===== src/rtl/alu_pkg.sv =====
// Shared encodings for the RV32I ALU-control decoder: ALU operation codes,
// main-decoder ALUOp classes and the two legal func7 patterns.
package alu_pkg;

  typedef enum logic [3:0] {
    ALU_ADD     = 4'b0000,
    ALU_SUB     = 4'b0001,
    ALU_SLL     = 4'b0010,
    ALU_SLT     = 4'b0011,
    ALU_SLTU    = 4'b0100,
    ALU_XOR     = 4'b0101,
    ALU_SRL     = 4'b0110,
    ALU_SRA     = 4'b0111,
    ALU_OR      = 4'b1000,
    ALU_AND     = 4'b1001,
    ALU_PASSB   = 4'b1010,
    ALU_INVALID = 4'b1111
  } alu_op_e;

  typedef enum logic [2:0] {
    CLS_ADD    = 3'b000,
    CLS_LUI    = 3'b001,
    CLS_RTYPE  = 3'b010,
    CLS_BRANCH = 3'b011,
    CLS_RSV4   = 3'b100,
    CLS_ITYPE  = 3'b101,
    CLS_RSV6   = 3'b110,
    CLS_RSV7   = 3'b111
  } aluop_class_e;

  localparam logic [6:0] FUNC7_BASE = 7'b0000000;
  localparam logic [6:0] FUNC7_ALT  = 7'b0100000;

  // Base operation selected by func3 alone, shared by R-type and I-type.
  function automatic alu_op_e func3_op(input logic [2:0] f3);
    unique case (f3)
      3'b000:  return ALU_ADD;
      3'b001:  return ALU_SLL;
      3'b010:  return ALU_SLT;
      3'b011:  return ALU_SLTU;
      3'b100:  return ALU_XOR;
      3'b101:  return ALU_SRL;
      3'b110:  return ALU_OR;
      default: return ALU_AND;
    endcase
  endfunction

endpackage


===== src/rtl/alu_control.sv =====
// Combinational ALU-control decoder (ALUOp class + func3/func7 -> ALU code)
// with a registered sticky flag recording any illegal encoding since reset.
module alu_control
  import alu_pkg::*;
(
  input  logic       clk,
  input  logic       rst_n,
  input  logic [2:0] ALUOp,
  input  logic [2:0] func3,
  input  logic [6:0] func7,
  output logic [3:0] ALUOperation,
  output logic       illegal,
  output logic       illegal_seen
);

  alu_op_e w_op;
  logic    w_illegal;
  logic    w_f7_base;
  logic    w_f7_alt;
  logic    r_illegal_seen;

  assign w_f7_base = (func7 == FUNC7_BASE);
  assign w_f7_alt  = (func7 == FUNC7_ALT);

  always_comb begin
    // NOTE: w_op gets a value before the case so no path can infer a latch;
    // anything not decoded below falls through as INVALID.
    w_op = ALU_INVALID;
    unique case (aluop_class_e'(ALUOp))
      CLS_ADD: w_op = ALU_ADD;
      CLS_LUI: w_op = ALU_PASSB;
      CLS_RTYPE: begin
        unique case (func3)
          3'b000: begin
            if (w_f7_base)     w_op = ALU_ADD;
            else if (w_f7_alt) w_op = ALU_SUB;
          end
          3'b101: begin
            if (w_f7_base)     w_op = ALU_SRL;
            else if (w_f7_alt) w_op = ALU_SRA;
          end
          default: if (w_f7_base) w_op = func3_op(func3);
        endcase
      end
      CLS_BRANCH: begin
        unique case (func3[2:1])
          2'b00:   w_op = ALU_SUB;
          2'b10:   w_op = ALU_SLT;
          2'b11:   w_op = ALU_SLTU;
          default: w_op = ALU_INVALID;
        endcase
      end
      CLS_ITYPE: begin
        unique case (func3)
          3'b001: if (w_f7_base) w_op = ALU_SLL;
          3'b101: begin
            if (w_f7_base)     w_op = ALU_SRL;
            else if (w_f7_alt) w_op = ALU_SRA;
          end
          default: w_op = func3_op(func3);
        endcase
      end
      default: w_op = ALU_INVALID;
    endcase
  end

  // INVALID is only ever produced for an illegal combination.
  assign w_illegal = (w_op == ALU_INVALID);

  always_ff @(posedge clk or negedge rst_n) begin
    // NOTE: non-blocking assignment keeps the flag update race-free with
    // every other flop sampling on the same edge.
    if (!rst_n) r_illegal_seen <= 1'b0;
    else        r_illegal_seen <= r_illegal_seen | w_illegal;
  end

  assign ALUOperation = w_op;
  assign illegal      = w_illegal;
  assign illegal_seen = r_illegal_seen;

endmodule


===== config.mk =====
export PLATFORM = ihp-sg13g2
export DESIGN_NAME = alu_control
export DESIGN_NICKNAME = d
export VERILOG_FILES = /design/src/rtl/alu_pkg.sv /design/src/rtl/alu_control.sv
export SDC_FILE = /design/constraint.sdc
export NUM_CORES = 1
export LEC_CHECK = 0
export BUFFER_PORTS_ARGS = -buffer_cell sg13g2_buf_2
export CAP_MARGIN = 25
export CORE_AREA = 20 20 83 86
export DETAILED_ROUTE_END_ITERATION = 7
export DIE_AREA = 0 0 103 106
export GPL_TIMING_DRIVEN = 0
export HOLD_SLACK_MARGIN = 0.08
export SLEW_MARGIN = 20
export SYNTH_ARGS = -nofsm -noshare
export SYNTH_HDL_FRONTEND = slang
export SYNTH_SLANG_ARGS = --single-unit

===== constraint.sdc =====
create_clock -name clk -period 1.6 [get_ports clk]
set_input_delay 0.08 -clock clk [delete_from_list [all_inputs] [get_ports clk]]
set_output_delay 0.08 -clock clk [all_outputs]
set_load 0.02 [all_outputs]

==> results of run 1 <==
==> placed cells by master, fill, tap and decap left out, types with 2 or more instances in the layout <==
cell type | synthesis | final
a21o_1 | 4 | 4
a21oi_1 | 4 | 4
a22oi_1 | 3 | 3
and2_1 | 2 | 2
buf_1 | 1 | 6
buf_2 | 2 | 21
inv_1 | 3 | 3
mux2_1 | 3 | 3
nand2_1 | 5 | 5
nand2b_1 | 6 | 6
nand3_1 | 3 | 3
nand4_1 | 2 | 2
nor2_1 | 9 | 9
nor2b_1 | 5 | 5
nor3_1 | 4 | 4
o21ai_1 | 5 | 5
==> per-layer routing <==
layer,vias to the layer above,wire length (um),global-route usage [%]
Metal5,-,0,0
Metal2,253,903,5.885
Metal3,9,1136,4.641
Metal1,297,-,-
Metal4,0,34,0
==> synth_stat cells <==
cell type  number
nor4_1          1
inv_1           3
buf_8           1
xnor2_1         1
a21o_1          4
nand2b_1        6
nand4_1         2
a221oi_1        1
o21ai_1         5
nor2_1          9
nor4_2          1
nand2_1         5
dfrbpq_1        1
mux2_1          3
a21oi_1         4
a22oi_1         3
nor2b_1         5
nor3_1          4
and2_1          2
nand3_1         3
buf_1           1
buf_2           2
nand3b_1        1
nor2b_2         1
and4_1          1
==> how the worst min path moves through the flow <==
stage          start                endpoint
2_1_floorplan  rst_n  illegal_seen$_DFF_PN0_
3_3_place_gp   rst_n  illegal_seen$_DFF_PN0_
3_5_place_dp   rst_n  illegal_seen$_DFF_PN0_
4_1_cts        rst_n  illegal_seen$_DFF_PN0_
5_1_grt        rst_n  illegal_seen$_DFF_PN0_
6_report       rst_n  illegal_seen$_DFF_PN0_
==> area by class of cell <==
cell class	instances	area, um2
fillers	278	2825
multi-input cells	62	626.0
repair buffers	24	208.7
flip-flops and latches	1	48.99
plain buffers	4	48.99
inverters	3	16.33
==> cells by family after synthesis <==
logic type	share of synthesized area [%]
AOI/OAI and AO/OA	24.25
xor gates and xnor gates	1.961
buffers and inverters	8.825
DFF	6.619
muxes	7.354
and+or+nand+nor	50.99
==> per-stage QoR <==
stage                     hold WS [ns]  worst slack (ns)  util (%)  area [um2]
after detailed placement        0.2412            0.4289     25.14       948.9
after CTS                       0.2412            0.4239     25.14       948.9
after global routing            0.2438            0.3258     25.14       948.9
final                           0.2398            0.4202     25.14       948.9
after global placement          0.2388            0.5562     24.18       912.6
after floorplan                 0.1770            0.7732         -       740.3
==> power groups by stage <==
stage / Clock, mW / Combinational, mW / Sequential, mW
3_3_place_gp: 0 / 0.0864 / 0.0304
3_5_place_dp: 0 / 0.0920 / 0.0304
4_1_cts: 0 / 0.0922 / 0.0304
2_1_floorplan: 0 / 0.0538 / 0.0304
5_1_grt: 0 / 0.101 / 0.0304
==> results.md, run 1 <==
- The run finished with clean final reports.
- The remaining global-route overflow is 0.
- Cells with a size suffix above 1 make up 25.53% of the layout.
- The relative max-transition margin is 89.33%.
- The initial antenna violation count is 0.
- The top-level port count is 21.
- The routed via count divided by cell count is 5.947.
- The maximum fanout encountered on the critical timing path is 8.
- The max-slew violation total from the final report was 0.
- The transition at the pin with the smallest max-transition slack is 0.2676 ns.
- The fraction of the yosys area taken by sequential cells is 6.619%.
- For this design, the CTS-stage hold fixing added 0 buffers.
- Broken down by cell family, the worst path's largest delay share belongs to compound AO/OA/AOI/OAI gates.
- Across the run, the number of max-cap violations was 0.
- Global routing used 2.591% of the available tracks.
- The core region is 3774 um2.
- Summed over all layers, the routed wires come to 2.074 mm.
- The signal on the critical path passes through buf_2 -> buf_1 -> nand2b_1 -> nor2_1 -> a21o_1 -> a221oi_1 -> nor2_1 -> buf_2.
- The number of rows created at floorplan is 16.
- The endpoint of the worst-slack reg-to-reg timing path is illegal_seen$_DFF_PN0_.
- The well-tap cell count is 0.
- The first-pass iteration count of the detailed router is 4.
- Data arrives at the worst endpoint at 1.10 ns.
- The largest individual stage delay along the critical path comes from the cell a221oi_1.
- The number of antenna cells inserted is 0.
- The worst setup path is launched from an input port.
- nor2_1 takes more of the synthesized area than any other cell.
- Dividing the synthesized area by the synthesized cell count gives 10.58 um2.
- The cell leakage power is 178.9 nW.
- The net load switching power is 49.11 uW.
- Synthesis handed over a netlist of 70 instances.
- The share of power burned in registers is 24.8%.
- The reg-to-reg startpoint is illegal_seen$_DFF_PN0_.
- The horizontal die dimension is 103 um.
- Setup violations remaining at the end of the flow were counted as 0.
- Summed over all failing endpoints, the final setup total negative slack is 0 ns.
- Entering global routing, the biggest net connects 9 pins.
- Dividing the detail-routed wire length by the instance count gives 22.06 um.
- The kind of end point of the critical path is an output pin.
- The synthesis warning total is 1.
- The post-synthesis register bit count is 1.
- Power attributed to sequential cells is 30.4 uW.
- For this run, the post-layout net count is 111.
- The category of the critical setup timing path is input port to output pin.
- For this run, the top clock speed supported by timing is 0.8476 GHz.
- The instance count on the critical path is 8.
- Power spread over the standard cell area amounts to 129.3 nW/um2.
- The congestion estimate from routability-driven global placement came to 0.5569.
- The top-area cell type share of the netlist area is 8.825%.
- The via count of the first global-routing pass is 605.
- In this run the vertical extent of the chip is 106 um.
- In this run the worst setup path terminates at illegal.
- The overall die area is 10,920 um2.
- The shortest clock period the worst path allows after layout is 1.180 ns.
- The number of nets with antenna violations after detailed routing is 0.
- For this block, the initial DRC count from the detailed router was 56.
- The group that draws the most power in this run is combinational cells.
- After the flow finishes, the layout carries non-filler instances totaling 94.
- The combined buffer and inverter count along the critical path is 3.
- The path type of the worst min-delay path is input port to asynchronous set/reset pin.
- The worst-case IR drop observed on VDD is 0.6171 mV.
- The synthesized net count is 85.
- The post-detailed-placement half-perimeter wirelength is 1.796 mm.
- The total of buffers placed on input and output ports is 19.
- In this run switching power makes up 40.02% of total power.
- The cell-internal power is 73.43 uW.
- The total vias in the final route is 559.
- The power share of the combinational group is 75.1%.
- The flip-flop count of the largest register, all copies and words added is 1.
- The area added between synthesis and finish is 28.19%.
- The setup check on the worst reg-to-reg path leaves a slack of 1.23 ns.
- The number of different library cells used by synthesis comes to 25.
- STA puts the critical path data required time at 1.52 ns.
- After layout, the worst path uses 73.73% of the clock period.
- The placed cell count is 94.
- The DRC violation count after routing is 0.
- The clock reaches the later pin of the worst-skew pair after 0 ns.
- Setup repair after global routing left no endpoint under its margin.
- The clock transition time at the flip-flop clock pins of the worst setup and hold paths is 0 ns.
- The initial cell density of the core is 19.62%.
- Summed over all combinational cells, the power is 92.1 uW.
- The beginning of the critical path is ALUOp[2].
- The first global-routing pass estimated 3.355 mm of wire.
- The number of cells upsized or downsized after cts is 0.
- Buffers added to address setup during post-CTS repair amount to 0.
- The overall power after layout is 122.7 uW.
- The setup skew after layout is 0 ns.
- The number of max-fanout violations in the final report came to 0.
- After synthesis, the cell types taking the most area are nor2_1 8.8%, mux2_1 7.4%, nand2b_1 7.4%.
- The worst register-to-register path has a depth of 2.
- The mapped netlist covers 740.3 um2.
- The number of hold-slack violations in the final timing report is 0.
- The largest stage delay on the critical path is 0.26 ns.
No activity file was read; power rests on OpenSTA's default activity.
==> run 2, diff against run 1 <==
- ABC_AREA: unset -> 1
- clock period: 1.6 -> 1.1 ns (I/O delays scaled with it)
==> results.md, run 2 <==
- The number of cells upsized or downsized after cts was 0 (unchanged).
- The height of the chip is 106 um (unchanged).
- The share of power burned in registers was 26.8% (+2.0 points).
- The post-detailed-placement half-perimeter wirelength is 1.661 mm (-7.5%).
- The most common cell type on the critical path is nand2_2.
- The top flip-flop cell by instance count after synthesis is dfrbpq_1.
- The filler-free cell count of the finished design is 96 (+2.1%).
- The DRC violation count after routing is 0 (unchanged).
- The placed cell count was 96 (+2.1%).
- The critical path required time is 1.04 ns (-0.48 ns).
- The startpoint identified for the worst register-to-register timing path is illegal_seen$_DFF_PN0_.
- The synthesized net count is 91 (+7.1%).
- The maximum resistive drop on vdd was 0.5163 mV (-16%).
- The number of hold-slack violations in the final timing report came to 0 (unchanged).
- The per-cell routed wire length was 18.92 um (-14%).
- The combined buffer and inverter count along the critical path is 3 (unchanged).
- The run finished with clean final reports.
- The maximum fanout encountered on the critical timing path was 4 (-4).
- The number of antenna cells inserted is 0 (unchanged).
- The via count of the first global-routing pass came to 498 (-18%).
- The initial antenna violation count is 0 (unchanged).
- The total negative slack is 0 ns (unchanged).
- The net load switching power is 68.52 uW (+40%).
- The post-route standard cell area excluding fillers is 894.5 um2 (-5.7%).
- The sequential-cell power consumption came to 44.3 uW (+46%).
- The power per unit of standard cell area is 184.4 nW/um2 (+43%).
- The post-route core utilization is 23.70% (-1.4 points).
- Setup repair after global routing left no endpoint under its margin.
- The maximum number of pins on one net before global-route repair is 9 (unchanged).
- The first-pass iteration count of the detailed router is 3 (-1).
- The routed via count divided by cell count is 4.865 (-18%).
- The distinct cell type count of the synthesized netlist was 18 (-28%).
- The max capacitance violation total is 0 (unchanged).
- The fraction of final layout cells with drive strength greater than 1 is 42.71% (+17 points).
- The well-tap cell count is 0 (unchanged).
- The clock transition time at the flip-flop clock pins of the worst setup and hold paths came to 0 ns (unchanged).
- For the finished layout, the period the worst path requires is 0.8959 ns.
- Dividing the final minimum period by the clock period gives 81.44%.
- The power share of the combinational group is 73.1% (-2.0 points).
- The worst-case hold slack is 0.2136 ns (-0.02627 ns).
- The number of nets with antenna violations after detailed routing is 0 (unchanged).
- The top-area cell type share of the netlist area is 19.34% (+11 points).
- The cell leakage power is 179.3 nW (+0.21%).
- The routability-driven placement congestion ratio is 0.5315 (-4.6%).
- The synthesis warning total is 1 (unchanged).
- For this design, the slowest cell found on the critical path is nand2_2.
- The count of routing violations after the opening detailed-route iteration is 16 (-71%).
- The number of cell instances on the worst register-to-register path is 2 (unchanged).
- The achievable clock frequency is 1.116 GHz.
- The number of setup violations in the final report came to 0 (unchanged).
- The final layout net count is 113 (+1.8%).
- Traced cell by cell, the critical path runs through buf_2 -> nor2_2 -> nand2_2 -> nor2b_2 -> nand2_2 -> nand2_2 -> nand3_1 -> nand2_1 -> nand2_2 -> nand2_2 -> inv_1 -> buf_2.
- The netlist area before placement was 713.1 um2 (-3.7%).
- The transition at the pin with the smallest max-transition slack is 0.1539 ns (-0.1138 ns).
- The overall die area is 10,920 um2 (unchanged).
- The fraction of the yosys area taken by sequential cells was 6.871% (+0.25 points).
- The kind of cell with the highest combined delay on the critical path is simple AND/OR/NAND/NOR gates.
- The post-place setup slack is 0.1992 ns (-0.2296 ns).
- The relative max-transition margin is 93.86% (+4.5 points).
- The remaining global-route overflow is 0 (unchanged).
- The instance area at placement is 894.5 um2 (-5.7%).
- The category of the critical setup timing path is input port to output pin.
- Per report_power, the top consumer among the power groups is combinational cells.
- Among all cell types in the netlist, the one instantiated most often is nand2_1.
- The total vias in the final route is 467 (-16%).
- The cell-internal power is 96.24 uW (+31%).
- The largest stage delay on the critical path came to 0.10 ns (-0.16 ns).
- The initial cell density of the core came to 18.89% (-0.72 points).
- The total of buffers placed on input and output ports was 20 (+1).
- The horizontal die dimension is 103 um (unchanged).
- STA classifies the critical path endpoint as an output pin.
- The max-slew violation total from the final report is 0 (unchanged).
- The combinational gate power is 121 uW (+31%).
- The sort of element at the start of the critical path is an input port.
- Leaving out fill and tap cells, the most frequent cells in the layout are 20 x buf_2, 19 x nand2_1, 10 x inv_1, 9 x nand2_2.
- The top-level port count is 21 (unchanged).
- The standard cell core area is 3774 um2 (unchanged).
- The average footprint of a synthesized cell is 9.382 um2 (-11%).
- The net switching share of the total power is 41.54% (+1.5 points).
- The number of max-fanout violations in the final report was 0 (unchanged).
- The flip-flop count of the largest register, all copies and words added is 1 (unchanged).
- The number of rows created at floorplan is 16 (unchanged).
- The overall power after layout is 164.9 uW (+34%).
- The post-synthesis register bit count came to 1 (unchanged).
- Leaving out fill and tap cells, the most frequent cell in the layout is buf_2.
- The arrival time reported for the critical path endpoint is 0.84 ns (-0.26 ns).
- The global-route wire length before repair is 2.923 mm (-13%).
- The detailed-route wire length is 1.816 mm (-12%).
- The clock network latency to the later pin of the worst-skew pair came to 0 ns (unchanged).
- By area the synthesized netlist is led by nand2_1 19%, nand2_2 14%, inv_1 7.6%.
- The library cell with the largest summed area after synthesis is nand2_1.
- The number of buffers inserted by post-CTS setup repair is 0 (unchanged).
- The setup skew after layout is 0 ns (unchanged).
- The global-route usage over all layers came to 2.293% (-0.30 points).
- The path type of the worst min-delay path is input port to asynchronous set/reset pin.
- The instance count on the critical path is 12 (+4).
- The number of buffers inserted for hold repair after clock tree synthesis is 0 (unchanged).
- The most critical setup path has its startpoint at func7[0].
- Compared with the post-synthesis result, the final layout area differs by 25.45%.
- The post-route worst setup slack is 0.2041 ns (-0.2161 ns).
- The cell count after synthesis was 76 (+8.6%).
- The commonest cells after synthesis are 19 x nand2_1, 10 x inv_1, 9 x nand2_2.
[run 2: changes by cell type in the layout (fill, tap and decap cells not counted), moves of 3 or more]
cell | before | now
nand2_1 | 5 | 19
nand2_2 | 0 | 9
nor2_1 | 9 | 3
inv_1 | 3 | 10
nor2_2 | 0 | 5
buf_1 | 6 | 0
nor2b_1 | 5 | 1
nand2b_1 | 6 | 2
mux2_1 | 3 | 0
a21o_1 | 4 | 0
[run 2: cells by family after synthesis]
kind of cell / Yosys count / share of synthesized area [%]
xor gates and xnor gates: 1 / 2.036
buffers and inverters: 12 / 9.670
and+or+nand+nor: 52 / 68.20
AOI/OAI and AO/OA: 10 / 13.22
DFF: 1 / 6.871
[run 2: worst paths after layout]
kind | end | slack [ns]
min reg2reg | illegal_seen$_DFF_PN0_ | 0.28
max | illegal | 0.20
min in group clk | illegal_seen$_DFF_PN0_ | 0.28
max reg2reg | illegal_seen$_DFF_PN0_ | 0.74
min | illegal_seen$_DFF_PN0_ | 0.21
max in group asynchronous | illegal_seen$_DFF_PN0_ | 0.87
[run 2: final cells by class]
class	instances	area (um2)
inverter	12	68.95
fill	293	2879
sequential	1	48.99
timing repair buffer	20	181.4
multi-input combinational	63	595.1
[run 2: power by group through the flow]
| stage | clock (mW) | sequential, mW | combinational (mW) |
|---|---|---|---|
| 5_1_grt | 0 | 0.0442 | 0.134 |
| 4_1_cts | 0 | 0.0443 | 0.123 |
| 3_5_place_dp | 0 | 0.0443 | 0.122 |
| 3_3_place_gp | 0 | 0.0443 | 0.120 |
| 2_1_floorplan | 0 | 0.0443 | 0.0721 |
[run 2: per-layer routing]
metal	up-vias	global-route usage [%]	wire, um
Metal5	-	0	0
Metal3	0	3.522	790
Metal4	0	0	0
Metal2	187	6.023	1026
Metal1	280	-	-
==> run 3, diff against run 2 <==
- clock period: 1.1 -> 0.9 ns (I/O delays scaled with it)
==> results.md, run 3 (synthesis results as in run 2) <==
- The number of cell instances on the worst register-to-register path is 2 (unchanged).
- The DRC violation count after routing was 0 (unchanged).
- The horizontal die dimension came to 103 um (unchanged).
- The standard cell core area came to 3774 um2 (unchanged).
- The initial antenna violation count is 0 (unchanged).
- The final layout net count came to 118 (+4.4%).
- The cell-internal power is 141.5 uW (+47%).
- The cell leakage power is 174.5 nW (-2.7%).
- The first-pass iteration count of the detailed router was 3 (unchanged).
- The maximum number of pins on one net before global-route repair is 9 (unchanged).
- The initial cell density of the core is 18.89% (unchanged).
- The library cells used most frequently in the layout, excluding fill and tap cells, are 17 x buf_2, 15 x nand2_1, 13 x nand2_2, 9 x inv_1, 6 x nor2_2.
- The total of fill cells in the finished design is 281 (-4.1%).
- The combinational gate power is 177 uW (+46%).
- The max capacitance violation total is 0 (unchanged).
- The arrival time reported for the critical path endpoint is 0.76 ns (-0.08 ns).
- The worst-case register-to-register setup slack is 0.54 ns (-0.20 ns).
- The global-route wire length before repair is 2.923 mm (unchanged).
- The height of the chip is 106 um (unchanged).
- The wire length on Metal2 came to 1.093 mm (+6.5%).
- The overall power after layout came to 230.9 uW (+40%).
- The post-detailed-placement half-perimeter wirelength came to 1.661 mm (unchanged).
- The setup skew after layout came to 0 ns (unchanged).
- The via count of the first global-routing pass is 498 (unchanged).
- The reg-to-reg startpoint is illegal_seen$_DFF_PN0_.
- The routed via count divided by cell count is 4.881 (+0.34%).
- The number of rows created at floorplan is 16 (unchanged).
- The net switching share of the total power was 38.62% (-2.9 points).
- The post-route standard cell area excluding fillers came to 1038 um2 (+16%).
- The count of routing violations after the opening detailed-route iteration came to 11 (-5).
- The detailed-routed wire length on Metal3 is 814 um (+3.0%).
- The flow ran to the end, and the final reports show no timing, DRC or antenna violations.
- The net load switching power is 89.16 uW (+30%).
- The instance area at placement is 894.5 um2 (unchanged).
- The detailed-route wire length came to 1.907 mm (+5.0%).
- The top-level port count is 21 (unchanged).
- The total vias in the final route is 493 (+5.6%).
- The number of hold-slack violations in the final timing report was 0 (unchanged).
- The fraction of final layout cells with drive strength greater than 1 is 46.53% (+3.8 points).
- The per-cell routed wire length was 18.88 um (-0.19%).
- The maximum fanout encountered on the critical timing path is 2 (-2).
- The routability-driven placement congestion ratio was 0.5315 (unchanged).
- The worst-case hold slack came to 0.2036 ns (-0.009999 ns).
- The remaining global-route overflow is 0 (unchanged).
- The post-route core utilization came to 27.50% (+3.8 points).
- The relative max-transition margin is 93.19% (-0.68 points).
- The share of power burned in registers came to 23.4% (-3.4 points).
- The post-route fraction of the period consumed by the critical path is 98.07%.
- The amount of wire on Metal4 after detailed routing is 0 um (unchanged).
- The routed design could run at a clock period as short as 0.8826 ns.
- The sequential-cell power consumption is 54.1 uW (+22%).
- The detailed router used layers up to and including Metal3.
- Setup repair after global routing could not meet its margin everywhere.
- The well-tap cell count came to 0 (unchanged).
- The main power-consuming group is combinational cells.
- Derived from the worst setup path, the maximum achievable clock frequency is 1.133 GHz.
- The number of antenna cells inserted is 0 (unchanged).
- The most critical setup path has its startpoint at func7[1].
- The maximum resistive drop on vdd is 0.6747 mV (+31%).
- The total of buffers placed on input and output ports came to 20 (unchanged).
- The endpoint of the worst-slack reg-to-reg timing path is illegal_seen$_DFF_PN0_.
- Leaving out fill and tap cells, the most frequent cell in the layout is buf_2.
- The worst setup path is of the input port to flip-flop kind.
- The max-slew violation total from the final report is 0 (unchanged).
- The power share of the combinational group was 76.5% (+3.4 points).
- In this run the worst hold path is classified as input port to asynchronous set/reset pin.
- The overall die area is 10,920 um2 (unchanged).
- The area added between synthesis and finish is 45.55%.
- The power per unit of standard cell area is 222.5 nW/um2 (+21%).
- The flip-flop count of the largest register, all copies and words added is 1 (unchanged).
- The clock network latency to the later pin of the worst-skew pair was 0 ns (unchanged).
- The global-route usage over all layers came to 2.293% (unchanged).
- The number of setup violations in the final report is 0 (unchanged).
- The number of max-fanout violations in the final report was 0 (unchanged).
- The critical path required time came to 0.78 ns (-0.26 ns).
- The clock transition time at the flip-flop clock pins of the worst setup and hold paths is 0 ns (unchanged).
- The number of nets with antenna violations after detailed routing is 0 (unchanged).
- STA classifies the critical path startpoint as an input port.
- The transition at the pin with the smallest max-transition slack is 0.1708 ns (+0.01697 ns).
- The worst setup path is captured at a flip-flop.
- The total negative slack came to 0 ns (unchanged).
## run 3: power groups by stage
| stage | registers [mW] | logic (mW) | clock network [mW] |
|---|---|---|---|
| 2_1_floorplan | 0.0541 | 0.0882 | 0 |
| 3_3_place_gp | 0.0541 | 0.147 | 0 |
| 3_5_place_dp | 0.0541 | 0.149 | 0 |
| 4_1_cts | 0.0541 | 0.150 | 0 |
| 5_1_grt | 0.0541 | 0.192 | 0 |
## run 3: how the worst max path moves through the flow
stage	depth (start not counted)	end	slack [ns]
detailed placement	12	illegal	0.02
finish	12	illegal_seen$_DFF_PN0_	0.02
global route	11	illegal_seen$_DFF_PN0_	-0.04
CTS	12	illegal	0.02
global placement	12	illegal	0.04
floorplan	10	illegal_seen$_DFF_PN0_	0.14
## run 3: layout make-up
cell class	count	area, um2	area share (%)
Inverter	12	70.76	6.818
Sequential cell	1	48.99	4.720
Multi-Input combinational cell	63	613.3	59.09
Timing Repair Buffer	25	304.8	29.37
## run 3: per-stage QoR
step                worst slack [ns]  cells
floorplan                     0.1354     76
global placement             0.03705     96
detailed placement           0.01923     96
CTS                          0.01560     96
global route                -0.04486    101
finish                       0.01738    101
## run 3: worst max-delay path: stages
cell and delay [ns]:
buf_16 0.06, nor2_2 0.07, nand2_2 0.07, buf_1 0.08, nor3_2 0.12, nand2_2 0.07
nand2_2 0.04, nand2_2 0.04, nand2_2 0.04, nand2_2 0.05, nand2_2 0.04, nand2_2 0.04
## run 3: per-layer routing
layer,global-route usage (%),vias up
Metal1,-,291
Metal2,6.023,202
Metal3,3.522,0
Metal4,0,0
Metal5,0,-
## run 3: what timing repair did
| action | in CTS | in global routing |
|---|---|---|
| setup endpoints to repair | 0 | 4 |
| hold buffers | 0 | 0 |
| setup buffers | 0 | 5 |
| endpoints found under the hold margin | 0 | 0 |
| resized for setup | 0 | 11 |
